## src/rtl/kernel_seq_pkg.sv

```systemverilog
// kernel_seq_pkg: shared state encoding and register-file addresses for the kernel MAC sequencer.
package kernel_seq_pkg;
    typedef enum logic [2:0] {IDLE, CLR, LOAD, WAIT, MAC, READ, DONE} state_t;
    localparam logic [3:0] R_KROW = 4'd12;
    localparam logic [3:0] R_PIX  = 4'd13;
    localparam logic [3:0] R_ACC  = 4'd14;
    localparam int         KDIM   = 3;
endpackage

```

## src/rtl/kernel_mac_sequencer.sv

```systemverilog
// kernel_mac_sequencer: runs one 3x3 kernel MAC per start by sequencing register-file writes;
// the register file's own datapath does the accumulation into R14.
module kernel_mac_sequencer
    import kernel_seq_pkg::*;
#(
    parameter int BITS = 24
) (
    input  logic            clk,
    input  logic            rst_n,
    input  logic            start,
    input  logic            abort,
    input  logic [BITS-1:0] krow0,
    input  logic [BITS-1:0] krow1,
    input  logic [BITS-1:0] krow2,
    output logic            pix_req,
    input  logic            pix_valid,
    input  logic [BITS-1:0] pix_data,
    output logic            rf_wrt_ena,
    output logic [3:0]      rf_addrs_rd,
    output logic [BITS-1:0] rf_wrt_data,
    output logic [3:0]      rf_addrs_rn,
    input  logic [BITS-1:0] rf_rn_data,
    output logic [BITS-1:0] result,
    output logic            done,
    output logic            busy
);
    state_t                     state, state_n;
    logic [1:0]                 row, row_n, col, col_n;
    logic [KDIM-1:0][BITS-1:0]  krows;
    logic [BITS-1:0]            pix_q;
    logic                       accept;

    assign accept = state == IDLE && start && !abort;

    always_ff @(posedge clk or negedge rst_n) begin
        if (!rst_n) begin
            state  <= IDLE;
            row    <= '0;
            col    <= '0;
            krows  <= '0;
            pix_q  <= '0;
            result <= '0;
        end else begin
            state <= state_n;
            row   <= row_n;
            col   <= col_n;
            if (accept) krows <= {krow2, krow1, krow0};
            if (state == WAIT && pix_valid && !abort) pix_q <= pix_data;
            if (state == READ && !abort) result <= rf_rn_data;
        end
    end

    always_comb begin
        state_n = state;
        row_n   = row;
        col_n   = col;
        if (abort && state != IDLE) state_n = IDLE;
        else case (state)
            IDLE: if (accept) begin
                state_n = CLR;
                row_n   = '0;
                col_n   = '0;
            end
            CLR:  state_n = LOAD;
            LOAD: begin
                state_n = WAIT;
                col_n   = '0;
            end
            WAIT: if (pix_valid) state_n = MAC;
            MAC:  if (col < 2'd2) begin
                col_n   = col + 2'd1;
                state_n = WAIT;
            end else if (row < 2'd2) begin
                row_n   = row + 2'd1;
                state_n = LOAD;
            end else state_n = READ;
            READ: state_n = DONE;
            DONE: state_n = IDLE;
            default: state_n = IDLE;
        endcase
    end

    // Write port is purely state-decoded; ABORT takes effect from the next state.
    assign rf_wrt_ena  = state == CLR || state == LOAD || state == MAC;
    assign rf_addrs_rd = state == CLR ? R_ACC : state == LOAD ? R_KROW : state == MAC ? R_PIX : 4'd0;
    assign rf_wrt_data = state == LOAD ? krows[row] : state == MAC ? pix_q : '0;
    assign rf_addrs_rn = state == READ ? R_ACC : 4'd0;
    assign pix_req     = state == WAIT;
    assign done        = state == DONE;
    assign busy        = state != IDLE;
endmodule

```

## config.mk

```make
export PLATFORM = asap7
export DESIGN_NAME = kernel_mac_sequencer
export DESIGN_NICKNAME = d
export VERILOG_FILES = /design/src/rtl/kernel_seq_pkg.sv /design/src/rtl/kernel_mac_sequencer.sv
export SDC_FILE = /design/constraint.sdc
export NUM_CORES = 1
export LEC_CHECK = 0
export BUFFER_PORTS_ARGS = -buffer_cell BUFx2_ASAP7_75t_R
export CAP_MARGIN = 5
export CELL_PAD_IN_SITES_DETAIL_PLACEMENT = 0
export CELL_PAD_IN_SITES_GLOBAL_PLACEMENT = 1
export CORE_MARGIN = 1
export CORE_UTILIZATION = 30
export CORNER = WC
export DETAILED_ROUTE_END_ITERATION = 12
export PLACE_DENSITY_LB_ADDON = 0.12
export SYNTH_ARGS = -nofsm -noshare
export SYNTH_HDL_FRONTEND = slang
export SYNTH_SLANG_ARGS = --single-unit
```

## constraint.sdc

```tcl
# times in ps, capacitances in fF
create_clock -name clk -period 601 [get_ports clk]
set_clock_uncertainty 5 [all_clocks]
set_input_delay 90.15 -clock clk [delete_from_list [all_inputs] [get_ports clk]]
set_output_delay 90.15 -clock clk [all_outputs]
set_load 2 [all_outputs]
```

## asap7_excerpts/config.mk

```make
# Excerpt of asap7/config.mk
# A value set with ?= is a default, which the design's own settings replace.
export DONT_USE_CELLS          = *x1p*_ASAP7* *xp*_ASAP7*
export DONT_USE_CELLS          += SDF* ICG*
export IO_PLACER_H             ?= M4
export IO_PLACER_V             ?= M5
export PLACE_DENSITY ?= 0.60
export MIN_ROUTING_LAYER       ?= M2
export MIN_CLK_ROUTING_LAYER   ?= M4
export MAX_ROUTING_LAYER       ?= M7
```

## asap7_excerpts/tech.lef

```lef
# Excerpt of asap7/lef/asap7_tech_1x_201209.lef
LAYER M2
  TYPE ROUTING ;
  DIRECTION HORIZONTAL ;
  WIDTH 0.018 ;
  PITCH 0.045 0.036 ;
END M2
LAYER M3
  TYPE ROUTING ;
  DIRECTION VERTICAL ;
  PITCH 0.036 ;
  WIDTH 0.018 ;
END M3
LAYER M4
  TYPE ROUTING ;
  DIRECTION HORIZONTAL ;
  PITCH 0.048 ;
  WIDTH 0.024 ;
END M4
LAYER M5
  TYPE ROUTING ;
  DIRECTION VERTICAL ;
  PITCH 0.048 ;
  WIDTH 0.024 ;
END M5
LAYER M6
  TYPE ROUTING ;
  DIRECTION HORIZONTAL ;
  PITCH 0.064 ;
  WIDTH 0.032 ;
END M6
LAYER M7
  TYPE ROUTING ;
  DIRECTION VERTICAL ;
  PITCH 0.064 ;
  WIDTH 0.032 ;
  TYPE ROUTING ;
  DIRECTION VERTICAL ;
END M7
# Excerpt of asap7/lef/asap7sc7p5t_28_R_1x_220121a.lef
SITE asap7sc7p5t
  CLASS CORE ;
  SIZE 0.054 BY 0.270 ;
END asap7sc7p5t
```

## asap7_excerpts/setRC.tcl

```tcl
# Excerpt of asap7/setRC.tcl
# Resistance in kohm and capacitance in fF, per um of wire. Final timing uses extracted values instead.
set_layer_rc -layer M2 -resistance 4.62311E-02 -capacitance 1.84542E-01
set_layer_rc -layer M3 -resistance 3.63251E-02 -capacitance 1.53955E-01
set_layer_rc -layer M4 -resistance 2.03083E-02 -capacitance 1.89434E-01
set_layer_rc -layer M5 -resistance 1.93005E-02 -capacitance 1.71593E-01
set_layer_rc -layer M6 -resistance 1.18619E-02 -capacitance 1.76146E-01
set_layer_rc -layer M7 -resistance 1.25311E-02 -capacitance 1.47030E-01
set_wire_rc -signal -resistance 3.23151E-02 -capacitance 1.73323E-01
set_wire_rc -clock -resistance 5.13971E-02 -capacitance 1.44549E-01
```

## asap7_excerpts/cells.lib

```liberty
/* An excerpt, not the whole library; the values are those that the flow read. It holds, for a
   selection of cell families, the type with the most total area after synthesis of the first run.
   It also covers part of the worst setup path after layout of the first run. Delay tables are given
   for some arcs of that path, cut to the rows and columns near its slews and loads. Of an arc's
   conditions, only those that set its delay on the path are kept. Further tables are examples, with
   their first few index points only. All files have the units and conditions of the first. Other
   cells, attributes and tables are omitted. */
/* asap7/lib/NLDM/asap7sc7p5t_AO_RVT_SS_nldm_211120.lib.gz */
library (asap7sc7p5t_AO_RVT_SS_nldm_211120) {
  delay_model : table_lookup;
  capacitive_load_unit (1,ff);
  leakage_power_unit : "1pW";
  time_unit : "1ps";
  voltage_unit : "1V";
  nom_temperature : 100;
  nom_voltage : 0.63;
  operating_conditions (PVT_0P63V_100C) {
    process : 1;
    temperature : 100;
    voltage : 0.63;
  }
  lu_table_template (delay_template_7x7_x1) {
    variable_1 : input_net_transition;
    variable_2 : total_output_net_capacitance;
  }
  cell (AO21x1_ASAP7_75t_R) {
    area : 0.08748;
    leakage_power () {
      value : 1595.57;
    }
    pin (Y) {
      direction : output;
      function : "(A1 * A2) + (B)";
      timing () {
        related_pin : "B";
        timing_sense : positive_unate;
        timing_type : combinational;
        when : "(!A1 * A2)";
        cell_fall (delay_template_7x7_x1) {
          index_1 ("10, 20, 40, 80");
          index_2 ("0.72, 1.44");
          values ( \
            "32.5565, 37.1781", \
            "34.9007, 39.5338", \
            "39.6074, 44.2429", \
            "46.4002, 51.3717" \
          );
        }
      }
    }
    pin (A1) {
      direction : input;
      capacitance : 0.514506;
    }
    pin (A2) {
      direction : input;
      capacitance : 0.528252;
    }
    pin (B) {
      direction : input;
      capacitance : 0.529141;
    }
  }
  cell (AO22x1_ASAP7_75t_R) {
    area : 0.13122;
    pin (Y) {
      direction : output;
      function : "(A1 * A2) + (B1 * B2)";
      timing () {
        related_pin : "B2";
        timing_sense : positive_unate;
        timing_type : combinational;
        when : "(!A1 * A2 * B1)";
        cell_fall (delay_template_7x7_x1) {
          index_1 ("5, 10, 20, 40");
          index_2 ("0.72, 1.44");
          values ( \
            "36.4809, 41.5297", \
            "37.6888, 42.7444", \
            "40.3512, 45.3815", \
            "46.5119, 51.3908" \
          );
        }
      }
    }
    pin (A1) {
      direction : input;
      capacitance : 0.347415;
    }
    pin (A2) {
      direction : input;
      capacitance : 0.380679;
    }
    pin (B1) {
      direction : input;
      capacitance : 0.36981;
    }
    pin (B2) {
      direction : input;
      capacitance : 0.395381;
    }
  }
}
/* asap7/lib/NLDM/asap7sc7p5t_INVBUF_RVT_SS_nldm_220122.lib.gz */
library (asap7sc7p5t_INVBUF_RVT_SS_nldm_211120) {
  lu_table_template (delay_template_7x7_x1) {
    variable_1 : input_net_transition;
    variable_2 : total_output_net_capacitance;
  }
  cell (BUFx2_ASAP7_75t_R) {
    area : 0.0729;
    pin (Y) {
      direction : output;
      function : "A";
      timing () {
        related_pin : "A";
        timing_sense : positive_unate;
        timing_type : combinational;
        cell_rise (delay_template_7x7_x1) {
          index_1 ("40, 80");
          index_2 ("1.44, 2.88");
          values ( \
            "36.702, 41.9959", \
            "46.8935, 52.3365" \
          );
        }
      }
    }
    pin (A) {
      direction : input;
      capacitance : 0.5065;
    }
  }
  cell (INVx1_ASAP7_75t_R) {
    area : 0.04374;
    leakage_power () {
      value : 707.158;
    }
    pin (Y) {
      direction : output;
      function : "!A";
    }
    pin (A) {
      direction : input;
      capacitance : 0.578766;
    }
  }
}
/* asap7/lib/NLDM/asap7sc7p5t_OA_RVT_SS_nldm_211120.lib.gz */
library (asap7sc7p5t_OA_RVT_SS_nldm_211120) {
  lu_table_template (delay_template_7x7_x1) {
    variable_1 : input_net_transition;
    variable_2 : total_output_net_capacitance;
  }
  cell (OA211x2_ASAP7_75t_R) {
    area : 0.11664;
    pin (Y) {
      direction : output;
      function : "(A1 * B * C) + (A2 * B * C)";
      timing () {
        related_pin : "B";
        timing_sense : positive_unate;
        timing_type : combinational;
        when : "(A1 * A2 * C)";
        cell_fall (delay_template_7x7_x1) {
          index_1 ("10, 20");
          index_2 ("1.44, 2.88");
          values ( \
            "54.3689, 60.5942", \
            "57.5715, 63.7942" \
          );
        }
      }
    }
    pin (A1) {
      direction : input;
      capacitance : 0.452518;
    }
    pin (A2) {
      direction : input;
      capacitance : 0.481403;
    }
    pin (B) {
      direction : input;
      capacitance : 0.364942;
    }
    pin (C) {
      direction : input;
      capacitance : 0.375156;
    }
  }
}
/* asap7/lib/NLDM/asap7sc7p5t_SEQ_RVT_SS_nldm_220123.lib */
library (asap7sc7p5t_SEQ_RVT_SS_nldm_220123) {
  lu_table_template (delay_template_7x7) {
    variable_1 : input_net_transition;
    variable_2 : total_output_net_capacitance;
  }
  power_lut_template (passive_power_template_7x1) {
    variable_1 : input_transition_time;
  }
  cell (DFFASRHQNx1_ASAP7_75t_R) {
    area : 0.37908;
    leakage_power () {
      value : 4004.39;
    }
    pin (QN) {
      direction : output;
      function : "IQN";
      timing () {
        related_pin : "CLK";
        timing_sense : non_unate;
        timing_type : rising_edge;
        cell_rise (delay_template_7x7) {
          index_1 ("20, 40, 80");
          index_2 ("0.72, 1.44, 2.88");
          values ( \
            "80.9714, 89.1247, 102.605", \
            "87.9139, 96.0466, 109.524", \
            "98.813, 106.946, 120.426" \
          );
        }
      }
    }
    pin (CLK) {
      direction : input;
      capacitance : 0.433982;
      internal_power () {
        when : "(!D * !RESETN * !SETN * !QN)";
        rise_power (passive_power_template_7x1) {
          index_1 ("5, 10");
          values ( \
            "0.212268, 0.210696" \
          );
        }
      }
    }
    pin (D) {
      direction : input;
      capacitance : 0.527811;
    }
    pin (RESETN) {
      direction : input;
      capacitance : 0.704025;
    }
    pin (SETN) {
      direction : input;
      capacitance : 1.02641;
    }
    ff (IQN,IQNN) {
      clear : "!SETN";
      clocked_on : "CLK";
      next_state : "!D";
      preset : "!RESETN";
    }
  }
}
/* asap7/lib/NLDM/asap7sc7p5t_SIMPLE_RVT_SS_nldm_211120.lib.gz */
library (asap7sc7p5t_SIMPLE_RVT_SS_nldm_211120) {
  lu_table_template (delay_template_7x7_x1) {
    variable_1 : input_net_transition;
    variable_2 : total_output_net_capacitance;
  }
  cell (NAND2x1_ASAP7_75t_R) {
    area : 0.08748;
    leakage_power () {
      value : 1019.9;
    }
    pin (Y) {
      direction : output;
      function : "(!A) + (!B)";
      timing () {
        related_pin : "B";
        timing_sense : negative_unate;
        timing_type : combinational;
        cell_fall (delay_template_7x7_x1) {
          index_1 ("40, 80");
          index_2 ("0.72, 1.44");
          values ( \
            "17.6222, 22.6604", \
            "22.5577, 29.4689" \
          );
        }
      }
    }
    pin (A) {
      direction : input;
      capacitance : 0.924899;
    }
    pin (B) {
      direction : input;
      capacitance : 0.924444;
    }
  }
  cell (NOR2x1_ASAP7_75t_R) {
    area : 0.08748;
    leakage_power () {
      value : 1352.53;
    }
    pin (Y) {
      direction : output;
      function : "(!A * !B)";
    }
    pin (A) {
      direction : input;
      capacitance : 0.940205;
    }
    pin (B) {
      direction : input;
      capacitance : 0.955654;
    }
  }
}
```

== Cells and area after synthesis of the first run, for the excerpt's cell types ==
{| class="wikitable"
|+ Cells by type
! cell type !! number !! area of all instances (um2)
|-
| DFFASRHQNx1 || 127 || 48.143
|-
| AO21x1 || 113 || 9.885
|-
| NAND2x1 || 55 || 4.811
|-
| NOR2x1 || 53 || 4.636
|-
| INVx1 || 100 || 4.374
|-
| AO22x1 || 25 || 3.280
|-
| OA211x2 || 23 || 2.683
|-
| BUFx2 || 29 || 2.114
|-
| other types (25) || 137 || 14.478
|-
| total || 662 || 94.406
|}

== Worst setup path after layout of the first run, arc by arc ==
Loads are pin plus wire capacitance. Wire resistance can move a delay away from a plain table lookup.

* Path type: reg2out
* Clock arrival at the launching flip-flop: 123.3 ps

{| class="wikitable"
|+ Arcs
! cell type !! timing arc !! edge in and out !! input wire delay (ps) !! input slew (ps) !! fanout !! output load (fF) !! cell delay (ps)
|-
| DFFASRHQNx1 || CLK->QN || rise->rise || 0.0 || 23.6 || 2 || 1.40 || 89.9
|-
| BUFx2 || A->Y || rise->rise || 0.1 || 40.7 || 2 || 1.76 || 38.0
|-
| BUFx3 || A->Y || rise->rise || 0.1 || 19.5 || 13 || 10.74 || 47.7
|-
| NAND2x1 || B->Y || rise->fall || 0.5 || 59.0 || 1 || 0.41 || 17.4
|-
| OA211x2 || B->Y || fall->fall || 0.0 || 19.3 || 1 || 0.60 || 53.7
|-
| AO21x1 || B->Y || fall->fall || 0.0 || 20.2 || 1 || 0.86 || 35.8
|-
| AO22x1 || B2->Y || fall->fall || 0.1 || 17.4 || 1 || 0.94 || 41.2
|-
| BUFx2 || A->Y || fall->fall || 0.1 || 20.4 || 1 || 2.18 || 35.4
|}

* Arrival: 483.5 ps
* Data required time: 505.8 ps
* Slack: 22.3 ps

==> flow_metrics.py, run 1 <==
metrics = {
    "status": {
        "status": "finished, final reports clean",
    },
    "pwr": {
        "vdd.ir_drop.worst_uv": 2030,
        "leakage_uw": 1.222,
        "pwr_density_cell_mw_per_mm2": 6573,
        "fin_total_pwr_uw": 820.7,
    },
    "cts": {
        "clock_latency_ps": 124,
        "htreeDepth": 4,
        "numCtsBuffers": 17,
        "cts_tree": "done",
        "cts_root_buffer": "BUFx4",
        "clkTransAtPathRegs_ps": 24,
        "cts_buffer_depth": 2,
        "clkSinkCount": 127,
    },
    "min_path": {
        "hold_path_class": "in -> async",
    },
    "final_layout": {
        "fin_util_pct": 40.17,
        "drive_above_1_share_pct": 40.59,
        "area_growth_pct": 32.26,
        "fin_area_um2": 124.9,
        "final_nets": 1164,
        "num_antenna_cells": 0,
        "nFillCells": 1670,
    },
    "global_route": {
        "grt.total_usage_pct": 7.649,
        "grt_pass1_wl_um": 3667,
        "grt-ovfl-total": 0,
        "grt_max_degree": 77,
        "grt_pass1_vias": 7023,
    },
    "placement": {
        "numPortBuffers": 183,
        "gp_congestion": 0.5452,
        "dpl-instance-area_um2": 113.8,
        "hpwl_um": 1775,
    },
    "drt": {
        "vias_per_cell": 6.004,
        "wl_m3_um": 1193,
        "wirelength_um": 2400,
        "vias": 7097,
        "drc": 0,
        "m4_length_um": 158,
        "wire_per_inst_um": 2.030,
        "drtAntennaViolNets": 0,
        "m2_length_um": 906,
        "dr.pass1.iters": 3,
        "drt_iter0_markers": 155,
    },
    "critical_path": {
        "crit_chain": "BUFx2, BUFx3, NAND2x1, OA211x2, AO21x1, AO22x1, BUFx2",
        "cp_common_cell": "BUFx2",
        "setup.worst_path.start_class": "register",
        "worstSetupPathType": "reg -> out",
        "cp_max_fo": 13,
        "worstPathArrival_ps": 484,
        "cp-end-kind": "output pin",
        "cp_slowest_cell": "DFFASRHQNx1",
        "critPathMaxStageDelay_ps": 90,
        "crit_required_ps": 506,
    },
    "die": {
        "placementRows": 65,
        "die_area_um2": 389.6,
        "io_pins": 185,
        "initial_core_util_pct": 30.37,
        "die_w_um": 19.74,
        "coreArea_um2": 310.8,
        "die_h_um": 19.74,
    },
    "timing": {
        "setup_viol": 0,
        "tightest_slew_ps": 224.9,
        "rsz0062_at_grt": "no",
        "maxSlewViolCount": 0,
        "hold_viol_final": 0,
        "slew_headroom_pct": 29.72,
        "fin_crit_sh_pct": 96.29,
        "fin_hold_ws_ps": 7.942,
        "layout_min_cycle_time_ps": 578.7,
        "fmax_mhz": 1728,
        "tns_ps": 0,
    },
    "job": {
        "drv_cap": 0,
    },
    "synth": {
        "avgSynthCellArea_um2": 0.1426,
        "syn-cell-area_um2": 94.41,
        "synth_seq_area_share_pct": 51.00,
        "synth-seq-cells": 127,
        "syn_inst": 662,
        "synth.distinct_cells": 33,
        "yosys_warnings": 1,
    },
}
[kinds of logic (layout without fill, tap and decap cells)]
kind of cell / count (synthesis) / count (layout) / share of synthesized area (%)
and+or+nand+nor: 173 / 173 / 16.48
AOI/OAI and AO/OA: 208 / 208 / 22.12
other: 2 / 128 / 0.09266
xor gates and xnor gates: 1 / 1 / 0.1699
buffers and inverters: 151 / 415 / 10.15
DFF: 127 / 127 / 51.00
[layer usage]
layer | GRT usage (%) | up-vias | part of all wire (%)
M1 | - | 2762 | -
M2 | 15.90 | 3876 | 38
M3 | 15.83 | 332 | 50
M4 | 2.469 | 127 | 6.6
M5 | 3.189 | 0 | 6.0
M6 | 0 | 0 | 0
M7 | 0 | - | 0
[path summary, 6_finish.rpt]
path                                           to                   from  cells past startpoint  slack, ps
hold reg to reg             krows[50]$_DFFE_PN0P_  krows[50]$_DFFE_PN0P_                      2         97
hold / removal               krows[8]$_DFFE_PN0P_                  rst_n                      2          8
setup / recovery                  rf_wrt_data[17]     row[0]$_DFFE_PN0P_                      7         22
setup reg to reg           result[13]$_DFFE_PN0P_   state[2]$_DFFE_PN0P_                      5        121
min in group clk             state[0]$_DFFE_PN0P_              pix_valid                      3         10
max in group asynchronous   krows[61]$_DFFE_PN0P_                  rst_n                      3        392
[cell type report]
class	instances	area [um2]	area share, %
Clock buffer	18	3.543	2.837
Tap cell	130	3.791	3.036
Inverter	101	4.432	3.550
Sequential cell	127	48.14	38.56
Clock inverter	14	1.545	1.238
Tie cell	128	5.599	4.484
Timing Repair Buffer	282	21.16	16.94
Multi-Input combinational cell	382	36.65	29.36
[per-stage QoR]
| step | setup slack (ps) | std cells |
|---|---|---|
| after floorplan | 146.8 | 788 |
| after global placement | 95.62 | 1070 |
| after detailed placement | 94.49 | 1070 |
| after CTS | 3.203 | 1182 |
| after global routing | 1.524 | 1182 |
| final | 22.30 | 1182 |
[where the power goes]
group          internal, uW  switching, uW
logic                   158            127
registers               291           44.5
clock network           107           91.5
total                   556            263
[flip-flops by register name, indices dropped and copies added (netlist names)]
signal and cells:
krows 72, pix_q 24, result 24, state 3, col 2, row 2
[timing repair]
action / in CTS / in global routing
endpoints found under the hold margin: 122 / 0
hold buffers: 76 / 0
setup endpoints to repair: 24 / 24
setup buffers: 4 / 0
gates resized for setup: 2 / 4
[critical path: cells and delay by family, from the launching register on]
family | cells | cell delay (ps)
buffers and inverters | 3 | 121
AO/OA/AOI/OAI | 3 | 131
AND/OR/NAND/NOR | 1 | 17
flip-flops | 1 | 90
[cells in the mapped netlist]
master       instances  area (um2)
AND2x2              49       4.287
AND3x1               4      0.3499
AND4x1               1      0.1021
AND5x1               2      0.2333
AO21x1             113       9.885
AO21x2               4      0.4082
AO22x1              25       3.281
AO32x1               5      0.5832
AOI211x1             1      0.1750
AOI22x1              1      0.1458
BUFx12f              5       1.312
BUFx2               29       2.114
BUFx3                8      0.6998
BUFx4f               4      0.4666
BUFx5                1      0.1166
BUFx6f               3      0.4374
DFFASRHQNx1        127       48.14
INVx1              100       4.374
INVx2                1     0.05832
NAND2x1             55       4.811
NAND3x2              1      0.2916
NOR2x1              53       4.636
NOR3x1               1      0.1604
OA211x2             23       2.683
OA21x2              33       3.368
OAI21x1              3      0.3499
OR3x1                4      0.3499
OR4x1                1      0.1021
OR4x2                1      0.1166
OR5x1                1      0.1166
TIEHIx1              1     0.04374
TIELOx1              1     0.04374
XOR2x2               1      0.1604
[placed cells by master (no fill, tap or decap), types with 2 or more instances in the layout]
| cell | netlist | layout |
|---|---|---|
| OA211x2 | 23 | 23 |
| INVx3 | 0 | 3 |
| OR3x1 | 4 | 4 |
| AND5x1 | 2 | 2 |
| BUFx10 | 0 | 16 |
| OA21x2 | 33 | 33 |
| INVx6 | 0 | 4 |
| NAND2x1 | 55 | 55 |
| BUFx6f | 3 | 5 |
| INVx4 | 0 | 5 |
| AO21x1 | 113 | 113 |
| BUFx5 | 1 | 2 |
| AND2x2 | 49 | 48 |
| BUFx2 | 29 | 265 |
| AO22x1 | 25 | 25 |
| NOR2x1 | 53 | 53 |
| DFFASRHQNx1 | 127 | 127 |
| INVx1 | 100 | 100 |
| AO32x1 | 5 | 5 |
| TIEHIx1 | 1 | 127 |
| BUFx3 | 8 | 10 |
| AO21x2 | 4 | 4 |
| OAI21x1 | 3 | 3 |
| AND3x1 | 4 | 4 |
Power figures use the tool's default switching activity.
==> run 2, diff against run 1 <==
--- a/config.mk
+++ b/config.mk
@@ -9,6 +9,7 @@
 export CAP_MARGIN = 5
 export CELL_PAD_IN_SITES_DETAIL_PLACEMENT = 0
 export CELL_PAD_IN_SITES_GLOBAL_PLACEMENT = 1
+export CORE_ASPECT_RATIO = 1.5
 export CORE_MARGIN = 1
 export CORE_UTILIZATION = 30
 export CORNER = WC
==> flow_metrics.py, run 2 (same netlist as run 1, synthesis figures left out) <==
metrics = {
    "final_layout": {
        "num_antenna_cells": 0,
        "drive_above_1_share_pct": 37.19,
        "fin_area_um2": 123.9,
        "largest-register": "krows",
        "final_common_cell": "BUFx2",
        "final_nets": 1107,
        "mostFrequentLayoutCells": "BUFx2, DFFASRHQNx1, TIEHIx1",
        "largest_reg_flops": 72,
        "fin_util_pct": 39.78,
        "reg_top3": "krows (72), pix_q (24), result (24)",
        "area_growth_pct": 31.24,
    },
    "die": {
        "die_w_um": 16.48,
        "placementRows": 80,
        "die_h_um": 23.73,
        "coreArea_um2": 311.4,
        "initial_core_util_pct": 30.31,
        "io_pins": 185,
        "die_area_um2": 391.1,
    },
    "drt": {
        "drt_iter0_markers": 143,
        "dr.pass1.iters": 2,
        "wire_per_inst_um": 2.162,
        "vias": 6792,
        "wirelength_um": 2497,
        "drtAntennaViolNets": 0,
        "drc": 0,
        "vias_per_cell": 5.881,
    },
    "global_route": {
        "grt_pass1_wl_um": 3714,
        "m4_usage_pct": 3.278,
        "grt-ovfl-total": 0,
        "grt_pass1_vias": 6570,
        "m2_usage_pct": 15.32,
        "grt.total_usage_pct": 7.910,
        "grt_max_degree": 72,
        "busiest_layer": "M3",
        "m3_usage_pct": 16.65,
    },
    "job": {
        "drv_cap": 0,
    },
    "cts": {
        "numCtsBuffers": 17,
        "cts_buffer_depth": 2,
        "cts_tree": "done",
        "clkTransAtPathRegs_ps": 17,
        "clock_latency_ps": 112,
        "clkSinkCount": 127,
        "cts_root_buffer": "BUFx8",
        "htreeDepth": 4,
    },
    "timing": {
        "slew_headroom_pct": 39.58,
        "tns_ps": 0,
        "fin_hold_ws_ps": 5.286,
        "layout_min_cycle_time_ps": 577.7,
        "hold_viol_final": 0,
        "maxSlewViolCount": 0,
        "tightest_slew_ps": 193.4,
        "fin_crit_sh_pct": 96.12,
        "rsz0062_at_grt": "no",
        "fmax_mhz": 1731,
        "setup_viol": 0,
    },
    "critical_path": {
        "r2r_start": "state[1]$_DFFE_PN0P_",
        "cp_max_fo": 48,
        "worstSetupPathType": "reg -> out",
        "worstPathArrival_ps": 483,
        "crit_required_ps": 506,
        "setup.worst_path.start_class": "register",
        "crit_path_start": "row[0]$_DFFE_PN0P_",
        "cp-end-kind": "output pin",
    },
    "pwr": {
        "leakage_uw": 1.228,
        "p_sw_share_pct": 28.86,
        "vdd.ir_drop.worst_uv": 1999,
        "pwr_density_cell_mw_per_mm2": 7290,
        "p_comb_share_pct": 31.5,
        "seq_power_share_pct": 37.2,
        "p_sw_uw": 260.7,
        "intPower_uw": 641.3,
        "p_clk_share_pct": 31.3,
    },
    "placement": {
        "hpwl_um": 1842,
        "numPortBuffers": 183,
        "gp_congestion": 0.5383,
        "dpl-instance-area_um2": 114.7,
    },
    "status": {
        "status": "finished, final reports clean",
    },
    "min_path": {
        "worstHoldStart": "pix_data[21]",
        "hold_path_class": "in -> reg",
    },
}
run 2: changes by cell type in the layout (fill, tap and decap cells not counted), sizes merged:
cell     before  now
BUF         300  255
CKINVDC       1    0
INV         114  103
run 2: final timing paths:
| check | endpoint | slack, ps | cells after the start |
|---|---|---|---|
| min | pix_q[21]$_DFFE_PN0P_ | 5 | 2 |
| max reg2reg | krows[31]$_DFFE_PN0P_ | 121 | 5 |
| max | rf_wrt_data[6] | 23 | 6 |
| min reg2reg | krows[46]$_DFFE_PN0P_ | 97 | 2 |
| max in group asynchronous | krows[7]$_DFFE_PN0P_ | 394 | 3 |
| min in group asynchronous | krows[8]$_DFFE_PN0P_ | 11 | 2 |
run 2: per-stage QoR:
step | power [uW] | cells | setup WS [ps]
after floorplan | 557.8 | 788 | 146.8
after global placement | 624.7 | 1099 | 127.5
after detailed placement | 624.7 | 1099 | 122.7
after CTS | 912.7 | 1140 | 6.641
after global routing | 940.0 | 1155 | 4.943
final | 903.2 | 1155 | 23.33
run 2: power groups by stage:
| stage | clock [uW] | sequential (uW) | combinational, uW |
|---|---|---|---|
| detailed placement | 0 | 340 | 284 |
| CTS | 288 | 338 | 287 |
| global route | 295 | 342 | 303 |
| finish | 283 | 336 | 284 |
| floorplan | 0 | 334 | 224 |
| global placement | 0 | 341 | 284 |
run 2: per-layer routing:
metal	wire length (um)	vias to the layer above	share of wire [%]
M5	129	0	5.2
M2	883	3716	35
M1	-	2648	-
M7	0	-	0
M4	203	95	8.1
M6	0	0	0
M3	1280	333	51
run 2: cell type report:
class / count / area (um2)
Multi-Input combinational cell: 382 / 36.60
Sequential cell: 127 / 48.14
Timing Repair Buffer: 225 / 17.13
Fill cell: 1694 / 187.5
Clock buffer: 30 / 7.188
Clock inverter: 2 / 0.1458
Tap cell: 160 / 4.666
Tie cell: 128 / 5.599
Inverter: 101 / 4.432
run 2: repair_timing:
action / 4_1_cts / 5_1_grt
pin swaps: 0 / 0
endpoints found under the setup margin: 1 / 21
gates resized for setup: 1 / 3
hold buffers: 9 / 14
setup buffers: 0 / 1
hold endpoints to repair: 14 / 14
run 2: worst max-delay path: stages (launching register included):
cell and delay [ps]:
DFFASRHQNx1 91, BUFx10 56, NAND2x1 22, OA211x2 59
AO21x1 43, AO22x1 43, BUFx2 35
==> run 3, diff against run 2 <==
--- a/config.mk
+++ b/config.mk
@@ -11,7 +11,7 @@
 export CELL_PAD_IN_SITES_GLOBAL_PLACEMENT = 1
 export CORE_ASPECT_RATIO = 1.5
 export CORE_MARGIN = 1
-export CORE_UTILIZATION = 30
+export CORE_UTILIZATION = 40
 export CORNER = WC
 export DETAILED_ROUTE_END_ITERATION = 12
 export PLACE_DENSITY_LB_ADDON = 0.12
==> flow_metrics.py, run 3 (same netlist as run 1, synthesis figures left out) <==
metrics = {
    "min_path": {
        "hold_path_class": "in -> async",
    },
    "final_layout": {
        "final_nets": 1160,
        "final_common_cell": "BUFx2",
        "mostFrequentLayoutCells": "BUFx2, DFFASRHQNx1, TIEHIx1",
        "drive_above_1_share_pct": 40.55,
        "reg_top3": "krows (72), pix_q (24), result (24)",
        "area_growth_pct": 32.49,
        "finalNonFillerCells": 1186,
        "multiInputGateArea_um2": 36.83,
        "largest_reg_flops": 72,
        "ff_latch_area_um2": 48.14,
        "nFillCells": 1317,
        "largest-register": "krows",
        "num_antenna_cells": 0,
    },
    "critical_path": {
        "crit_end": "rf_wrt_data[1]",
        "cp-end-kind": "output pin",
        "setup.worst_path.start_class": "register",
        "reg2reg_slack_ps": 97,
        "cp_max_fo": 27,
        "r2r_start": "state[2]$_DFFE_PN0P_",
        "crit_path_start": "state[1]$_DFFE_PN0P_",
        "worstRegToRegCells": 5,
        "worstSetupPathType": "reg -> out",
        "worstPathArrival_ps": 488,
        "r2r_end": "result[21]$_DFFE_PN0P_",
        "crit_required_ps": 506,
    },
    "pwr": {
        "p_clk_share_pct": 24.5,
        "p_sw_share_pct": 31.68,
        "p_sw_uw": 265.1,
        "vdd.ir_drop.worst_uv": 1939,
        "leakage_uw": 1.227,
        "p_comb_share_pct": 34.8,
        "seq_power_share_pct": 40.7,
        "pwr_density_cell_mw_per_mm2": 6691,
        "intPower_uw": 570.6,
        "fin_total_pwr_uw": 836.9,
    },
    "drt": {
        "drc": 0,
        "drt_iter0_markers": 189,
        "dr.pass1.iters": 3,
        "drtAntennaViolNets": 0,
        "wirelength_um": 2443,
        "wire_per_inst_um": 2.060,
        "vias_per_cell": 6.018,
        "vias": 7137,
    },
    "timing": {
        "rsz0062_at_grt": "no",
        "tightest_slew_ps": 211.5,
        "slew_headroom_pct": 33.91,
        "tns_ps": 0,
        "maxSlewViolCount": 0,
        "fin_crit_sh_pct": 96.98,
        "setup_viol": 0,
        "fmax_mhz": 1716,
        "layout_min_cycle_time_ps": 582.9,
        "hold_viol_final": 0,
    },
    "global_route": {
        "grt_pass1_vias": 7166,
        "grt-ovfl-total": 0,
        "grt_pass1_wl_um": 3722,
        "grt_max_degree": 63,
        "grt.total_usage_pct": 10.01,
    },
    "placement": {
        "gp_congestion": 0.5924,
        "placed_cells": 1075,
        "hpwl_um": 1874,
        "numPortBuffers": 183,
    },
    "status": {
        "status": "finished, final reports clean",
    },
    "job": {
        "drv_cap": 0,
    },
    "cts": {
        "clock_latency_ps": 123,
        "cts_root_buffer": "BUFx4",
        "htreeDepth": 4,
        "clkSinkCount": 127,
        "cts_tree": "done",
        "numCtsBuffers": 17,
        "cts_buffer_depth": 2,
        "clkTransAtPathRegs_ps": 22,
    },
    "die": {
        "coreArea_um2": 232.4,
        "initial_core_util_pct": 40.62,
        "io_pins": 185,
        "die_area_um2": 302.7,
        "die_w_um": 14.54,
        "die_h_um": 20.82,
        "placementRows": 69,
    },
}
[run 3: cell count changes in the layout (fill, tap and decap cells not counted), moves of 2 or more]
cell	change
BUFx2	+49
BUFx16f	-16
BUFx10	+14
BUFx6f	-4
BUFx8	-4
INVx4	+4
INVx5	+3
BUFx5	+2
[run 3: per-stage QoR]
step / area, um2 / hold slack [ps] / setup WS (ps) / util, %
after floorplan: 99.92 / 56.90 / 146.8 / -
final: 125.1 / 10.57 / 18.13 / 53.82
after global placement: 113.7 / 96.70 / 113.2 / 48.92
after CTS: 124.8 / 9.510 / 1.217 / 53.69
after global routing: 125.1 / 6.147 / 1.234 / 53.82
after detailed placement: 113.7 / 96.66 / 110.4 / 48.92
[run 3: area by class of cell]
| class | count | area share [%] |
|---|---|---|
| multi-input combinational | 382 | 29.44 |
| clock buffer | 22 | 3.380 |
| clock inverter | 10 | 0.7344 |
| sequential | 127 | 38.49 |
| timing repair buffer | 278 | 16.72 |
| tie | 128 | 4.476 |
| tap | 138 | 3.217 |
| inverter | 101 | 3.544 |
[run 3: power groups by stage]
stage               Combinational [uW]  Sequential [uW]  Clock (uW)
floorplan                          224              334           0
global placement                   279              345           0
detailed placement                 281              346           0
CTS                                290              342         208
global route                       305              346         215
finish                             291              341         205
[run 3: repair_timing]
item / in CTS / in global routing
cloned: 0 / 0
setup buffers: 3 / 0
hold buffers: 76 / 0
setup endpoints to repair: 28 / 24
hold endpoints to repair: 95 / 0
gates resized for setup: 3 / 5
[run 3: how the worst min path moves through the flow]
stage                               start                    end  slack, ps  cells after the start
floorplan                           rst_n     col[0]$_DFFE_PN0P_         57                      0
global placement    krows[35]$_DFFE_PN0P_  krows[35]$_DFFE_PN0P_         97                      2
detailed placement  krows[50]$_DFFE_PN0P_  krows[50]$_DFFE_PN0P_         97                      2
CTS                             pix_valid   state[0]$_DFFE_PN0P_         10                      3
global route                        rst_n  krows[10]$_DFFE_PN0P_          6                      2
finish                              rst_n  krows[10]$_DFFE_PN0P_         11                      2
[run 3: critical path, cell delays in order, from the launching register on]
cell,delay [ps]
DFFASRHQNx1,112
NAND2x1,67
NOR2x2,78
AO22x1,62
BUFx2,37
[run 3: metal layers]
layer	up-vias	track usage, %	routed length [um]
M7	-	0	0
M6	0	0	0
M5	0	3.629	121
M4	112	3.500	169
M2	3923	17.39	753
M1	2754	-	-
M3	348	23.71	1399
